**src/rtl/fetch_stall_responder_if.sv**
```systemverilog
// Bus between the fetch stage and its environment: the stall control inputs, the
// program-memory port, and the IF/ID decode register outputs.
interface fetch_stall_responder_if #(
  parameter int PC_W  = 32,
  parameter int CNT_W = 16
);
  // Flow control has no valid/ready pair. stall or stall_pm high at a clock edge means
  // fetch must not advance that edge. ins_pm is sampled at that edge and is taken to be
  // mem[pm_addr] as it stood one edge earlier. valid_dec marks ins_dec as a real
  // instruction; a bubble leaves valid_dec low.
  logic             stall;
  logic             stall_pm;
  logic [31:0]      ins_pm;
  logic             branch_en;
  logic [PC_W-1:0]  branch_addr;
  logic [PC_W-1:0]  pm_addr;
  logic [31:0]      ins_dec;
  logic             valid_dec;
  logic [5:0]       op_dec;
  logic [CNT_W-1:0] stall_cnt;
  logic [1:0]       dbg_state;

  modport master (
    input  stall, stall_pm, ins_pm, branch_en, branch_addr,
    output pm_addr, ins_dec, valid_dec, op_dec, stall_cnt, dbg_state
  );

  modport slave (
    output stall, stall_pm, ins_pm, branch_en, branch_addr,
    input  pm_addr, ins_dec, valid_dec, op_dec, stall_cnt, dbg_state
  );
endinterface

```
**src/rtl/fetch_stall_responder.sv**
```systemverilog
// Instruction-fetch stage. It owns the PC, the IF/ID register and a one-entry hold slot,
// so that a stall neither loses nor repeats the instruction already in flight from memory.
module fetch_stall_responder #(
  parameter int              PC_W     = 32,
  parameter int              PC_STEP  = 1,
  parameter logic [PC_W-1:0] RESET_PC = '0,
  parameter logic [31:0]     NOP      = 32'h0,
  parameter int              CNT_W    = 16
) (
  input  logic                    clk,
  input  logic                    reset,
  fetch_stall_responder_if.master bus
);

  typedef enum logic [1:0] {
    S_EMPTY = 2'd0,
    S_RUN   = 2'd1,
    S_HOLD  = 2'd2
  } state_e;

  state_e           state_q, state_d;
  logic [PC_W-1:0]  pc_q, pc_d;
  logic [31:0]      ins_q, ins_d;
  logic             valid_q, valid_d;
  logic [31:0]      hold_q, hold_d;
  logic [CNT_W-1:0] cnt_q, cnt_d;

  logic            stall_any;
  logic [PC_W-1:0] pc_next;

  assign stall_any = bus.stall | bus.stall_pm;
  assign pc_next   = pc_q + PC_W'(PC_STEP);

  always_ff @(posedge clk or posedge reset) begin
    if (reset) begin
      state_q <= S_EMPTY;
      pc_q    <= RESET_PC;
      ins_q   <= NOP;
      valid_q <= 1'b0;
      hold_q  <= NOP;
      cnt_q   <= '0;
    end else begin
      state_q <= state_d;
      pc_q    <= pc_d;
      ins_q   <= ins_d;
      valid_q <= valid_d;
      hold_q  <= hold_d;
      cnt_q   <= cnt_d;
    end
  end

  always_comb begin
    state_d = state_q;
    pc_d    = pc_q;
    ins_d   = ins_q;
    valid_d = valid_q;
    hold_d  = hold_q;
    cnt_d   = cnt_q;

    // The counter only tracks stall activity, so a branch leaves it alone.
    if (stall_any && (cnt_q != {CNT_W{1'b1}})) begin
      cnt_d = cnt_q + CNT_W'(1);
    end

    if (bus.branch_en) begin
      pc_d    = bus.branch_addr;
      ins_d   = NOP;
      valid_d = 1'b0;
      hold_d  = NOP;
      state_d = S_EMPTY;
    end else if (stall_any) begin
      // stall bubbles decode; stall_pm alone freezes it through the defaults.
      if (bus.stall) begin
        ins_d   = NOP;
        valid_d = 1'b0;
      end
      if (state_q == S_RUN) begin
        hold_d  = bus.ins_pm;
        state_d = S_HOLD;
      end
    end else begin
      pc_d = pc_next;
      unique case (state_q)
        S_EMPTY: begin
          ins_d   = NOP;
          valid_d = 1'b0;
          state_d = S_RUN;
        end
        S_RUN: begin
          ins_d   = bus.ins_pm;
          valid_d = 1'b1;
        end
        S_HOLD: begin
          // ins_pm now reads mem[pc], which is exactly the word that follows hold.
          ins_d   = hold_q;
          valid_d = 1'b1;
          state_d = S_RUN;
        end
        default: begin
          state_d = S_EMPTY;
        end
      endcase
    end
  end

  assign bus.pm_addr   = pc_q;
  assign bus.ins_dec   = ins_q;
  assign bus.valid_dec = valid_q;
  assign bus.op_dec    = ins_q[31:26];
  assign bus.stall_cnt = cnt_q;
  assign bus.dbg_state = state_q;

endmodule

```
**src/flat_wrapper.sv**
```systemverilog
// flat-port wrapper written by rule: the top's interface ports become plain ports
module fetch_stall_responder_flat 
#(
  parameter int              PC_W     = 32,
  parameter int              PC_STEP  = 1,
  parameter logic [PC_W-1:0] RESET_PC = '0,
  parameter logic [31:0]     NOP      = 32'h0,
  parameter int              CNT_W    = 16
)
  (clk, reset, bus_stall, bus_stall_pm, bus_ins_pm, bus_branch_en, bus_branch_addr, bus_pm_addr, bus_ins_dec, bus_valid_dec, bus_op_dec, bus_stall_cnt, bus_dbg_state);
  fetch_stall_responder_if #(.PC_W(PC_W), .CNT_W(CNT_W)) bus_i ();
  input  logic clk;
  input  logic reset;
  input wire logic [$bits(bus_i.stall)-1:0] bus_stall;
  input wire logic [$bits(bus_i.stall_pm)-1:0] bus_stall_pm;
  input wire logic [$bits(bus_i.ins_pm)-1:0] bus_ins_pm;
  input wire logic [$bits(bus_i.branch_en)-1:0] bus_branch_en;
  input wire logic [$bits(bus_i.branch_addr)-1:0] bus_branch_addr;
  output wire logic [$bits(bus_i.pm_addr)-1:0] bus_pm_addr;
  output wire logic [$bits(bus_i.ins_dec)-1:0] bus_ins_dec;
  output wire logic [$bits(bus_i.valid_dec)-1:0] bus_valid_dec;
  output wire logic [$bits(bus_i.op_dec)-1:0] bus_op_dec;
  output wire logic [$bits(bus_i.stall_cnt)-1:0] bus_stall_cnt;
  output wire logic [$bits(bus_i.dbg_state)-1:0] bus_dbg_state;
  assign bus_i.stall = bus_stall;
  assign bus_i.stall_pm = bus_stall_pm;
  assign bus_i.ins_pm = bus_ins_pm;
  assign bus_i.branch_en = bus_branch_en;
  assign bus_i.branch_addr = bus_branch_addr;
  assign bus_pm_addr = bus_i.pm_addr;
  assign bus_ins_dec = bus_i.ins_dec;
  assign bus_valid_dec = bus_i.valid_dec;
  assign bus_op_dec = bus_i.op_dec;
  assign bus_stall_cnt = bus_i.stall_cnt;
  assign bus_dbg_state = bus_i.dbg_state;
  fetch_stall_responder #(.PC_W(PC_W), .PC_STEP(PC_STEP), .RESET_PC(RESET_PC), .NOP(NOP), .CNT_W(CNT_W)) u_core (.clk(clk), .reset(reset), .bus(bus_i));
endmodule
```
**config.mk**
```make
export PLATFORM = asap7
export DESIGN_NAME = fetch_stall_responder_flat
export DESIGN_NICKNAME = d
export VERILOG_FILES = /design/src/rtl/fetch_stall_responder_if.sv /design/src/rtl/fetch_stall_responder.sv /design/src/flat_wrapper.sv
export SDC_FILE = /design/constraint.sdc
export NUM_CORES = 1
export LEC_CHECK = 0
export ABC_AREA = 1
export BUFFER_PORTS_ARGS = -buffer_cell BUFx4_ASAP7_75t_R
export CORE_ASPECT_RATIO = 1.5
export CORE_MARGIN = 1.5
export CORE_UTILIZATION = 35
export CORNER = TC
export CTS_BUF_LIST = BUFx8_ASAP7_75t_R
export DETAILED_ROUTE_END_ITERATION = 10
export GPL_TIMING_DRIVEN = 0
export PLACE_DENSITY_LB_ADDON = 0.3
export SETUP_SLACK_MARGIN = 30.0
export SLEW_MARGIN = 20
export SYNTH_ARGS = -nofsm -noshare
export SYNTH_HDL_FRONTEND = slang
export SYNTH_SLANG_ARGS = --single-unit
```
**constraint.sdc**
```tcl
# times in ps, capacitances in fF
create_clock -name clk -period 370 [get_ports clk]
set_input_delay 37 -clock clk [delete_from_list [all_inputs] [get_ports clk]]
set_output_delay 37 -clock clk [all_outputs]
set_load 1 [all_outputs]
```
# Yosys cells after proc, flatten, opt, wreduce, memory -nomap -nowiden
# Index checks and enable logic that the tools add are counted.
[word_totals]
word_cells = 45
regBits = 115
inputBits = 69
output_inout_bits = 89
[classes]
n_eq_ne = 7
mux = 17
n_bitwise = 1
n_reduce_logical = 12
addsub = 2
[ops]
columns = ["operator", "count"]
rows = [
  ["32-bit 2-to-1 mux", 8],
  ["32-bit one-hot mux with 3 select lines", 1],
  ["32-bit by 1-bit adder with 32-bit output, second input constant", 1],
  ["16-bit by 1-bit adder with 16-bit output, second input constant", 1],
  ["16-bit inequality test, second input constant", 1],
  ["2-bit AND reduction", 4],
  ["2-bit 2-to-1 mux", 3],
  ["3-bit inequality test, second input constant", 2],
  ["5-bit nonzero test", 1],
  ["2-bit one-hot mux with 2 select lines", 1],
  ["2-bit nonzero test", 2],
  ["4-bit nonzero test", 1],
  ["2-bit OR reduction", 2],
  ["1-bit 2-to-1 mux", 3],
  ["3-bit by 2-bit inequality test with 1-bit output, second input constant", 1],
  ["2-bit by 1-bit equality test with 1-bit output, second input constant", 1],
  ["2-bit equality test, second input constant", 1],
  ["2-bit zero test", 1],
  ["2-bit inequality test, second input constant", 1],
  ["1-bit one-hot mux with 2 select lines", 1],
  ["1-bit logical AND", 1],
  ["1-bit bitwise OR", 1],
]

# Longest topological paths before layout
# Gate-level depths: netlist of the first run.
[logic_depth]
word_depth = 5
mapped_depth = 8
ltp_nobuf = 8

# Worst setup path after synthesis of the first run
# OpenSTA, ideal clock, no wires.
[synth_path]
path_kind = "register to register"
startpoint = "register u_core.cnt_q[0], in the netlist u_core.bus.stall_cnt[0]"
endpoint = "register u_core.cnt_q[2], in the netlist u_core.bus.stall_cnt[2]"
stages_incl_launch_ff = 9
setup_slack_ps = 91.8
required_time_ps = 342.5
t_arrival_ps = 250.7
path_buffers = 0
cell_sequence = "DFFASRHQNx1 -> NOR2x2 -> NAND2x2 -> NOR2x2 -> NAND2x1 -> NOR2x2 -> AOI21x1 -> NAND2x1 -> AOI21x1"
[synth_via]
elab_chain_len = 2
[synth_lines]
columns = ["item", "line_no", "source"]
rows = [
  ["from (decl)", "fetch_stall_responder.sv:26", "logic [CNT_W-1:0] cnt_q, cnt_d;"],
  ["from (signal assigned)", "fetch_stall_responder.sv:48", "cnt_q <= cnt_d;"],
  ["branches (longest 2 deep; another with 16-bit by 1-bit adder with 16-bit output)", "-", ""],
]
# Parallel ways; which one is timed is not known.
# A chain may end at the register's enable or synchronous reset.

# Final worst setup path of the first run
[layout_path]
startpoint = "register u_core.pc_q[1], in the netlist u_core.bus.pm_addr[1]"
endpoint = "register u_core.pc_q[31], in the netlist u_core.bus.pm_addr[31]"
[layout_via]
elab_chain_len = 3
[layout_lines]
columns = ["item", "line_no", "source"]
rows = [
  ["from (decl)", "fetch_stall_responder.sv:22", "logic [PC_W-1:0] pc_q, pc_d;"],
  ["from (signal assigned)", "fetch_stall_responder.sv:44", "pc_q <= pc_d;"],
  ["32-bit by 1-bit adder with 32-bit output", "fetch_stall_responder.sv:32", "assign pc_next = pc_q + PC_W'(PC_STEP);"],
  ["32-bit 2-to-1 mux", "fetch_stall_responder.sv:71", "end else if (stall_any) begin"],
  ["32-bit 2-to-1 mux", "fetch_stall_responder.sv:65", "if (bus.branch_en) begin"],
]
# No other way between the ends. The select of a mux whose other input is x is not followed.

==> results by group, run 1 <==
Floorplan
  – Initial core utilization: between 30% and 40%
  – DIE AREA: 384 um^2
  – Die height: 23.2 um
  – FP Rows: 74
  – Die X: 16.5 um
  – Io pins: 158
  – Core area: about 270 um^2

Detailed routing
  – DRT iter0 DRCs: 143
  – First-pass DRT Iterations: 4
  – Drt wl/cell: 1.99 um
  – Remaining DRCs: 0
  – DRT antenna net count: 0
  – Vias after detailed routing: 7074
  – Final WL: 2.30 mm
  – Via density: between 6 and 7

Synthesis
  – Yosys cell types: 33
  – Synth area leaders: DFFASRHQNx1 (46%), NOR2x1 (8.4%), INVx1 (5.5%)
  – Seq cells post-synth: 115
  – Post-synthesis xor/xnor area fraction: 3.69%
  – Predominant post-synthesis flop cell: DFFASRHQNx1
  – Count leader, synth: INVx1
  – Syn Area/Cell: 0.143 um^2
  – Register area share after synthesis: 45.6%
  – Synth top area share: 45.6%
  – Mapped Area: about 96 um^2
  – Ys async rst share: 100%
  – Simple-gate share of the synthesized area: 20.6%
  – Synth area leader: DFFASRHQNx1
  – Most instantiated cells after synthesis: INVx1 (120), DFFASRHQNx1 (115), NOR2x1 (92)
  – Synth Instances: 671
  – Largest family of logic cells by synthesized area: compound AO/OA/AOI/OAI gates
  – Compound-Gate Fraction of Synth Area: around a fifth
  – Synth warn: 1
  – Adder-Cell Fraction of Synth Area: 0%

Clock network
  – Cts bufs inserted: 17
  – TritonCTS clock tree: done
  – CTS max path bufs: 2
  – Clk sink count: 115
  – H-tree depth: 4
  – Clock transition at path regs: roughly 14 ps
  – Clock Latency Late Sink: 63 ps
  – Root Buffer: BUFx8

Timing
  – Fin crit period: 310 ps
  – Slew Viols, Final: 0
  – Final setup violating endpoints: 0
  – F_max: between 3 and 4 GHz
  – Period utilisation layout: a little over four fifths
  – Final Hold Fails: 0
  – Max-slew headroom: 65.7%
  – Measured slew at the worst slew-check pin: 110 ps
  – Worst setup slack after layout: 59.5 ps
  – Clock Skew: 4.12 ps
  – RSZ-0062 raised after global routing: false
  – TNS Setup: 0 ps

Setup path
  – Crit Reg-Reg Endpoint: u_core.bus.pm_addr[31]
  – CP Max Fanout: 6
  – CP Capture Type: flop
  – Worst Setup Path Type: flop to flop
  – Worst Reg-to-Reg Cells: 7
  – Worst EP required: 413 ps
  – CP arrival: 353 ps
  – Flop2flop setup slack: about 60 ps
  – R2r startpoint: u_core.bus.pm_addr[1]
  – Crit start category: flop

GRT
  – Total grt overflow: 0
  – Vias in the first global route: 6673
  – Total GRT Usage: 7.45%
  – First-pass GRT wire length: 3.54 mm
  – Largest net degree at the start of global routing: 49

Finish
  – Filler instances: 1425
  – Fin util: a little under half
  – Fraction of layout cells with a size suffix above 1: 32.3%
  – Area Overhead vs Synth: 34.0%
  – Antenna fix cells: 0
  – Final nets: approximately 1100

Placement
  – Pre-CTS WS: 59.1 ps
  – PortBufs: 156
  – Routability cong.: 0.533
  – Dpl hpwl: 1.80 mm

Pwr
  – Worst ir drop on vdd: 0.00231 V
  – Pwr per Cell Area: 6970 nW/um^2
  – P_leak: between 90 and 100 nW

Run status
  – Outcome: finished clean

Min path
  – Hold Crit Depth: 3
  – Worst hold endpoint: u_core.bus.pm_addr[30]
  – Hold Startpoint: bus_branch_addr[30]
  – Min-delay worst type: primary input to flop

Run
  – Max Cap Viol: 0
==> logic make-up after synthesis <==
| group | count (synthesis) |
|---|---|
| AND/OR/NAND/NOR | 205 |
| other | 1 |
| XOR/XNOR | 22 |
| flip-flops | 115 |
| AO/OA/AOI/OAI | 166 |
| buffers and inverters | 162 |
==> routing by layer <==
metal	vias to the layer above	track usage (%)	routed length [um]
M1	2711	-	-
M5	0	3.03	95
M7	-	0	0
M6	0	0	0
M2	3906	15.9	863
M3	375	15.0	1130
M4	82	2.65	208
==> stage by stage <==
stage | hold WS, ps | instances | total power (W) | instance area, um^2
5_1_grt | 0.112 | 1154 | 0.000929 | 128
3_5_place_dp | 56.0 | 1091 | 0.000555 | 122
2_1_floorplan | 42.8 | 785 | 0.000469 | 101
6_report | 4.95 | 1154 | 0.000894 | 128
4_1_cts | 0.00139 | 1148 | 0.000902 | 128
3_3_place_gp | 55.7 | 1089 | 0.000552 | 121
==> layout by cell type, fill, tap and decap left out, drive strengths merged, types with 7 or more instances in the layout <==
cell / instances
BUF: 243
INV: 140
DFFASRHQN: 115
TIEHI: 115
NOR2: 97
NAND2: 54
AO21: 40
OAI21: 32
AO221: 32
AO22: 31
AND3: 23
XOR2: 21
AOI22: 13
AND2: 13
NAND3: 13
AOI21: 7
==> final cells by class <==
type | count | area (um^2) | share of cell area, %
inverter | 128 | 5.85 | 4.56
clock buffer | 20 | 3.50 | 2.73
tap | 148 | 4.32 | 3.37
tie | 115 | 5.03 | 3.92
clock inverter | 12 | 0.773 | 0.603
sequential | 115 | 43.6 | 34.0
multi-input combinational | 393 | 43.4 | 33.9
buffer | 34 | 2.77 | 2.16
timing repair buffer | 189 | 18.9 | 14.8
==> critical path, stage by stage (launching register included) <==
cell         delay, ps
DFFASRHQNx1         68
NOR2x1              29
NAND2x2             30
NOR3x1              41
NAND2x1             44
NOR2x1              33
AND2x2              30
OAI21x1             12
==> flip-flops by register name, summed over array words and instances, names as in the netlist <==
register and cells:
u_core.bus.ins_dec 32, u_core.bus.valid_dec 1, u_core.bus.stall_cnt 16, u_core.bus.pm_addr 32, u_core.bus.dbg_state 2, u_core.hold_q 32
==> worst max path at each step <==
stage | cells after the start | slack, ps | from | end
floorplan | 8 | 92 | u_core.bus.stall_cnt[0] | u_core.bus.stall_cnt[2]
global placement | 7 | 60 | u_core.bus.pm_addr[1] | u_core.bus.pm_addr[31]
detailed placement | 7 | 59 | u_core.bus.pm_addr[1] | u_core.bus.pm_addr[31]
CTS | 7 | 59 | u_core.bus.pm_addr[1] | u_core.bus.pm_addr[31]
global route | 7 | 47 | u_core.bus.pm_addr[1] | u_core.bus.pm_addr[31]
finish | 7 | 60 | u_core.bus.pm_addr[1] | u_core.bus.pm_addr[31]
==> timing repair <==
item	4_1_cts	5_1_grt
hold buffers	25	6
endpoints found under the hold margin	36	7
resized for setup	0	0
setup buffers	0	0
==> where the power goes <==
part,switching (W),internal (W),leakage (nW)
registers,0.0000345,0.000281,17.8
logic,0.000116,0.000121,71.5
clock network,0.000150,0.000191,5.52
total,0.000300,0.000594,94.9
(Power assumes the default switching activity.)
==> inputs of run 2 (changes only) <==
==> constraint.sdc (replaced) <==
# times in ps, capacitances in fF
create_clock -name clk -period 260 [get_ports clk]
set_input_delay 26 -clock clk [delete_from_list [all_inputs] [get_ports clk]]
set_output_delay 26 -clock clk [all_outputs]
set_load 1 [all_outputs]
==> results by group, run 2 (synthesized netlist as in run 1, its figures left out) <==
Timing
  – Period utilisation layout: 101% (+17 points)
  – Final setup violating endpoints: 3 (+3)
  – Hold slack: 5.44 ps (+0.488 ps)
  – Worst setup slack after layout: -1.64 ps (-61.2 ps)
  – Slew Viols, Final: 0 (unchanged)
  – F_max: 3.82 GHz (+19%)
  – Measured slew at the worst slew-check pin: 98.1 ps (-11.6 ps)
  – Final Hold Fails: 0 (unchanged)
  – Fin crit period: 262 ps (-48.8 ps)
  – RSZ-0062 raised after global routing: true
  – TNS Setup: -3.27 ps (-3.27 ps)
  – Max-slew headroom: 69.3% (+3.6 points)
  – Clock Skew: 4.04 ps (-0.0877 ps)

Finish
  – Commonest cells after routing, fill and taps aside: BUFx4 (151), DFFASRHQNx1 (115), TIEHIx1 (115)
  – Fin area: 141 um^2 (+10%)
  – Area Overhead vs Synth: 47.5%
  – Antenna fix cells: 0 (unchanged)
  – Fin util: 52.5% (+4.8 points)
  – Fraction of layout cells with a size suffix above 1: 43.6% (+11 points)
  – Final nets: 1162 (+9.4%)
  – Filler instances: 1402 (-1.6%)
  – Commonest non-fill, non-tap cell in the layout: BUFx4

Setup path
  – Crit start category: flop
  – Crit. Startpoint: u_core.bus.pm_addr[1]
  – Top cell family by delay on the critical path: simple AND/OR/NAND/NOR gates
  – CP bufs+invs: 1 (+1)
  – Worst EP required: 301 ps (-112 ps)
  – R2r startpoint: u_core.bus.pm_addr[1]
  – CP arrival: 303 ps (-50 ps)
  – Crit Reg-Reg Endpoint: u_core.bus.pm_addr[17]
  – Worst Setup Path Type: flop to flop
  – CP Max Fanout: 5 (-1)
  – CP Cell Sequence: NOR2x1 > NAND2x2 > NOR2x2 > BUFx6f > AND2x4 > AO21x1 > NAND2x1 > OAI21x1
  – Worst Reg-to-Reg Cells: 8 (+1)
  – Critical path's largest stage delay: 64 ps (-4 ps)
  – Highest-delay cell along the critical path: DFFASRHQNx1
  – CP Capture Type: flop
  – Flop2flop setup slack: -2 ps (-61 ps)

Placement
  – Pre-CTS WS: -38.8 ps (-98.0 ps)
  – Routability cong.: 0.548 (+2.9%)
  – Placed cell area: 123 um^2 (+0.86%)
  – PortBufs: 156 (unchanged)
  – Dpl hpwl: 1.82 mm (+1.2%)

Detailed routing
  – Drt wl/cell: 1.95 um (-1.8%)
  – Remaining DRCs: 0 (unchanged)
  – Final WL: 2.45 mm (+6.4%)
  – First-pass DRT Iterations: 4 (unchanged)
  – Via density: 6.00 (-2.1%)
  – DRT antenna net count: 0 (unchanged)
  – Vias after detailed routing: 7504 (+6.1%)
  – DRT iter0 DRCs: 76 (-47%)

Clock network
  – H-tree depth: 4 (unchanged)
  – Clk sink count: 115 (unchanged)
  – TritonCTS clock tree: done
  – Cts bufs inserted: 17 (unchanged)
  – Root Buffer: BUFx8
  – Clock transition at path regs: 14 ps (about the same)
  – Clock Latency Late Sink: 63 ps (about the same)
  – CTS max path bufs: 2 (unchanged)

Floorplan
  – Die X: 16.5 um (unchanged)
  – FP Rows: 74 (unchanged)
  – Initial core utilization: 35.6% (unchanged)
  – Die height: 23.2 um (unchanged)
  – Io pins: 158 (unchanged)
  – Core area: 269 um^2 (unchanged)
  – DIE AREA: 384 um^2 (unchanged)

Run status
  – Failing checks: setup timing
  – Outcome: finished, violations left

Min path
  – Worst hold endpoint: u_core.bus.stall_cnt[15]
  – Hold Startpoint: bus_stall
  – Hold Crit Depth: 3 (unchanged)
  – Min-delay worst type: primary input to flop

GRT
  – Total GRT Usage: 7.82% (+0.37 points)
  – Total grt overflow: 0 (unchanged)
  – Vias in the first global route: 7255 (+8.7%)
  – Largest net degree at the start of global routing: 42 (-14%)
  – First-pass GRT wire length: 3.74 mm (+5.7%)

Pwr
  – P_leak: 116 nW (+22%)
  – Int Pwr: 0.000912 W (+54%)
  – Worst ir drop on vdd: 0.00410 V (+78%)
  – Seq pwr share: 32.1% (-3.2 points)
  – Switching share of power: 33.0% (-0.54 points)
  – Clk network pwr share: 34.3% (-3.9 points)
  – Pwr per Cell Area: 9650 nW/um^2 (+38%)
  – Logic gate share of total power: 33.6% (+7.0 points)
  – Switch Pwr: 0.000450 W (+50%)

Run
  – Max Cap Viol: 0 (unchanged)
run 2: area by class of cell:
type                    instances  area (um^2)  area share (%)
plain buffers                  34         3.59            2.54
clock buffers                  20         3.50            2.48
clock inverters                 9        0.510           0.362
inverters                     128         6.18            4.38
multi-input cells             393         46.0            32.6
flip-flops and latches        115         43.6            30.9
well taps                     148         4.32            3.06
tie cells                     115         5.03            3.56
repair buffers                289         28.4            20.2
run 2: worst max path at each step:
stage                                         end  slack (ps)  cells past startpoint
after global routing       u_core.bus.pm_addr[17]          -8                      8
after floorplan           u_core.bus.stall_cnt[2]         -18                      8
final                      u_core.bus.pm_addr[17]          -2                      8
after CTS                  u_core.bus.pm_addr[26]          -4                      8
after global placement    u_core.bus.stall_cnt[2]         -41                      8
after detailed placement  u_core.bus.stall_cnt[2]         -39                      8
run 2: routing by layer:
layer,track usage (%),wire (um),vias up
M2,15.8,875,4109
M5,2.55,80,0
M4,3.00,220,83
M6,0,0,0
M7,0,0,-
M1,-,-,2905
M3,16.7,1270,407
run 2: power groups by stage:
stage	logic (W)	registers, W	clock network (W)
after CTS	0.000411	0.000437	0.000474
after global placement	0.000330	0.000458	0
final	0.000458	0.000438	0.000467
after floorplan	0.000217	0.000453	0
after global routing	0.000481	0.000441	0.000492
after detailed placement	0.000336	0.000457	0
run 2: repair_timing:
action                                  4_1_cts  5_1_grt
cloned                                        2        5
resized for setup                            32       72
endpoints found under the hold margin        98        0
setup buffers                                45       30
endpoints found under the setup margin      100      119
pin swaps                                    40       58
hold buffers                                 49        0
run 2: through the flow:
stage	power [W]	std cells
2_1_floorplan	0.000669	785
3_3_place_gp	0.000787	1089
3_5_place_dp	0.000794	1091
4_1_cts	0.00132	1216
5_1_grt	0.00141	1251
6_report	0.00136	1251
run 2: worst reg2reg max path: stages (launching register included):
cell,delay [ps]
DFFASRHQNx1,64
NOR2x1,29
NAND2x2,28
NOR2x2,30
BUFx6f,27
AND2x4,21
AO21x1,20
NAND2x1,10
OAI21x1,13
==> inputs of run 3 (changes only) <==
--- a/config.mk
+++ b/config.mk
@@ -7,9 +7,11 @@
 export LEC_CHECK = 0
 export ABC_AREA = 1
 export BUFFER_PORTS_ARGS = -buffer_cell BUFx4_ASAP7_75t_R
+export CELL_PAD_IN_SITES_DETAIL_PLACEMENT = 2
+export CELL_PAD_IN_SITES_GLOBAL_PLACEMENT = 2
 export CORE_ASPECT_RATIO = 1.5
 export CORE_MARGIN = 1.5
-export CORE_UTILIZATION = 35
+export CORE_UTILIZATION = 34
 export CORNER = TC
 export CTS_BUF_LIST = BUFx8_ASAP7_75t_R
 export DETAILED_ROUTE_END_ITERATION = 10
==> results by group, run 3 (synthesized netlist as in run 1, its figures left out) <==
Setup path
  – Top cell family by delay on the critical path: simple AND/OR/NAND/NOR gates
  – Worst Setup Path Type: flop to flop
  – Highest-delay cell along the critical path: DFFASRHQNx1
  – Worst EP required: 306 ps (+4 ps)
  – Critical path's largest stage delay: 75 ps (+10 ps)
  – CP most frequent cell: NOR2x1
  – CP Capture Type: flop
  – CP Max Fanout: 3 (-2)
  – CP arrival: 309 ps (+6 ps)
  – CP bufs+invs: 1 (unchanged)
  – CP Cell Sequence: BUFx3 > NOR2x1 > NAND2x1 > NOR2x1 > NAND3x2 > XOR2x2 > AO21x1
  – Crit start category: flop

Floorplan
  – Core area: 277 um^2 (+3.0%)
  – FP Rows: 75 (+1.4%)
  – Die height: 23.5 um (+1.3%)
  – Die X: 16.7 um (+1.2%)
  – Io pins: 158 (unchanged)
  – DIE AREA: 393 um^2 (+2.5%)
  – Initial core utilization: 34.6% (-1.0 points)

Finish
  – Commonest cells after routing, fill and taps aside: BUFx4 (146), DFFASRHQNx1 (115), TIEHIx1 (115)
  – Fraction of layout cells with a size suffix above 1: 46.0% (+2.4 points)
  – Post-route insts no fill: 1276 (+2.0%)
  – Final nets: 1182 (+1.7%)
  – Area Overhead vs Synth: 51.0%
  – Antenna fix cells: 0 (unchanged)
  – Commonest non-fill, non-tap cell in the layout: BUFx4

Detailed routing
  – Remaining DRCs: 0 (unchanged)
  – Max layer used: M5
  – First-pass DRT Iterations: 4 (unchanged)
  – Routed wl M4: 250 um (+14%)
  – WL M2: 1.06 mm (+21%)
  – Vias after detailed routing: 7990 (+6.5%)
  – Drt wl/cell: 2.47 um (+26%)
  – Final WL: 3.15 mm (+29%)
  – DRT antenna net count: 0 (unchanged)
  – M3 WL post-DR: 1.75 mm (+38%)
  – Via density: 6.26 (+4.4%)
  – DRT iter0 DRCs: 131 (+72%)

Clock network
  – H-tree depth: 4 (unchanged)
  – Clk sink count: 115 (unchanged)
  – Clock transition at path regs: 17 ps (+4 ps)
  – TritonCTS clock tree: done
  – Cts bufs inserted: 17 (unchanged)
  – Root Buffer: BUFx8
  – CTS max path bufs: 2 (unchanged)
  – Clock Latency Late Sink: 66 ps (+3 ps)

GRT
  – Total grt overflow: 0 (unchanged)
  – Vias in the first global route: 7955 (+9.6%)
  – First-pass GRT wire length: 4.41 mm (+18%)
  – Total GRT Usage: 8.87% (+1.1 points)
  – Largest net degree at the start of global routing: 45 (+7.1%)

Timing
  – Clock Skew: 4.94 ps (+0.904 ps)
  – Measured slew at the worst slew-check pin: 93.8 ps (-4.30 ps)
  – Period utilisation layout: 101% (+0.54 points)
  – Slew Viols, Final: 0 (unchanged)
  – Fin crit period: 263 ps (+1.41 ps)
  – RSZ-0062 raised after global routing: true
  – Final Hold Fails: 0 (unchanged)
  – Final setup violating endpoints: 4 (+1)
  – F_max: 3.80 GHz (-0.54%)
  – Worst setup slack after layout: -3.06 ps (-1.41 ps)
  – Max-slew headroom: 70.7% (+1.3 points)

Pwr
  – P_leak: 121 nW (+3.8%)
  – Worst ir drop on vdd: 0.00347 V (-15%)
  – Pwr per Cell Area: 9810 nW/um^2 (+1.6%)

Run status
  – Outcome: finished, violations left
  – Failing checks: setup timing

Placement
  – Pre-CTS WS: -43.5 ps (-4.69 ps)
  – Dpl hpwl: 2.02 mm (+11%)
  – PortBufs: 156 (unchanged)
  – Routability cong.: 0.548 (-0.13%)
  – Placed cell count: 1093 (+0.18%)

Run
  – Max Cap Viol: 0 (unchanged)

Min path
  – Min-delay worst type: primary input to flop
[run 3: cell types whose count changed in the layout (fill, tap and decap cells not counted), moves of 4 or more]
cell / change
INVx3: +7
BUFx3: +17
NOR2x1: -18
BUFx4f: +4
NOR2x2: +18
BUFx4: -5
[run 3: worst paths after layout]
check | startpoint | endpoint | slack (ps) | cells past startpoint
max in group asynchronous | reset | u_core.bus.stall_cnt[11] | 139 | 5
worst max-delay path | u_core.bus.pm_addr[13] | u_core.bus.pm_addr[20] | -3 | 7
worst min-delay path | bus_branch_addr[31] | u_core.bus.pm_addr[31] | 4 | 4
min in group asynchronous | reset | u_core.bus.ins_dec[17] | 18 | 4
worst max register to register | u_core.bus.pm_addr[13] | u_core.bus.pm_addr[20] | -3 | 7
worst min register to register | u_core.bus.stall_cnt[15] | u_core.bus.stall_cnt[15] | 58 | 1
[run 3: per-stage QoR]
| stage | instance area [um^2] | setup TNS (ps) | power [W] | utilization [%] | hold WS (ps) |
|---|---|---|---|---|---|
| final | 144 | -6.91 | 0.00142 | 52.2 | 4.49 |
| after global routing | 144 | -96.4 | 0.00147 | 52.2 | 0.525 |
| after CTS | 138 | -2.33 | 0.00136 | 50.1 | 2.56 |
| after detailed placement | 123 | -992 | 0.000799 | 44.4 | 52.6 |
| after global placement | 122 | -937 | 0.000789 | 44.1 | 56.1 |
| after floorplan | 102 | -139 | 0.000669 | - | 31.8 |
[run 3: area by class of cell]
type                    instances  area, um^2
repair buffers                309        30.5
fillers                      1806         132
flip-flops and latches        115        43.6
well taps                     150        4.37
inverters                     128        6.33
clock inverters                13       0.846
multi-input cells             393        46.7
tie cells                     115        5.03
clock buffers                  19        3.32
plain buffers                  34        3.70
[run 3: repair_timing]
action | in CTS | in global routing
setup endpoints to repair | 103 | 122
cloned | 3 | 3
endpoints found under the hold margin | 93 | 0
pin swaps | 44 | 34
hold buffers | 50 | 0
setup buffers | 63 | 32
gates resized for setup | 57 | 80
[run 3: layer usage]
metal / up-vias / global-route usage [%]
M7: - / 0
M6: 0 / 0
M5: 0 / 2.54
M4: 91 / 3.11
M3: 443 / 19.9
M2: 4509 / 17.3
M1: 2947 / -
[run 3: tightest hold or removal path, cell delays in order]
cell	delay (ps)
BUFx2	15
BUFx4	24
AOI22x1	11
OAI21x1	8
[run 3: report_power, final]
group / total, W / switching (W) / leakage, nW / internal [W]
Sequential: 0.000433 / 0.0000339 / 17.8 / 0.000399
Clock: 0.000482 / 0.000220 / 5.35 / 0.000262
Combinational: 0.000501 / 0.000236 / 97.4 / 0.000265
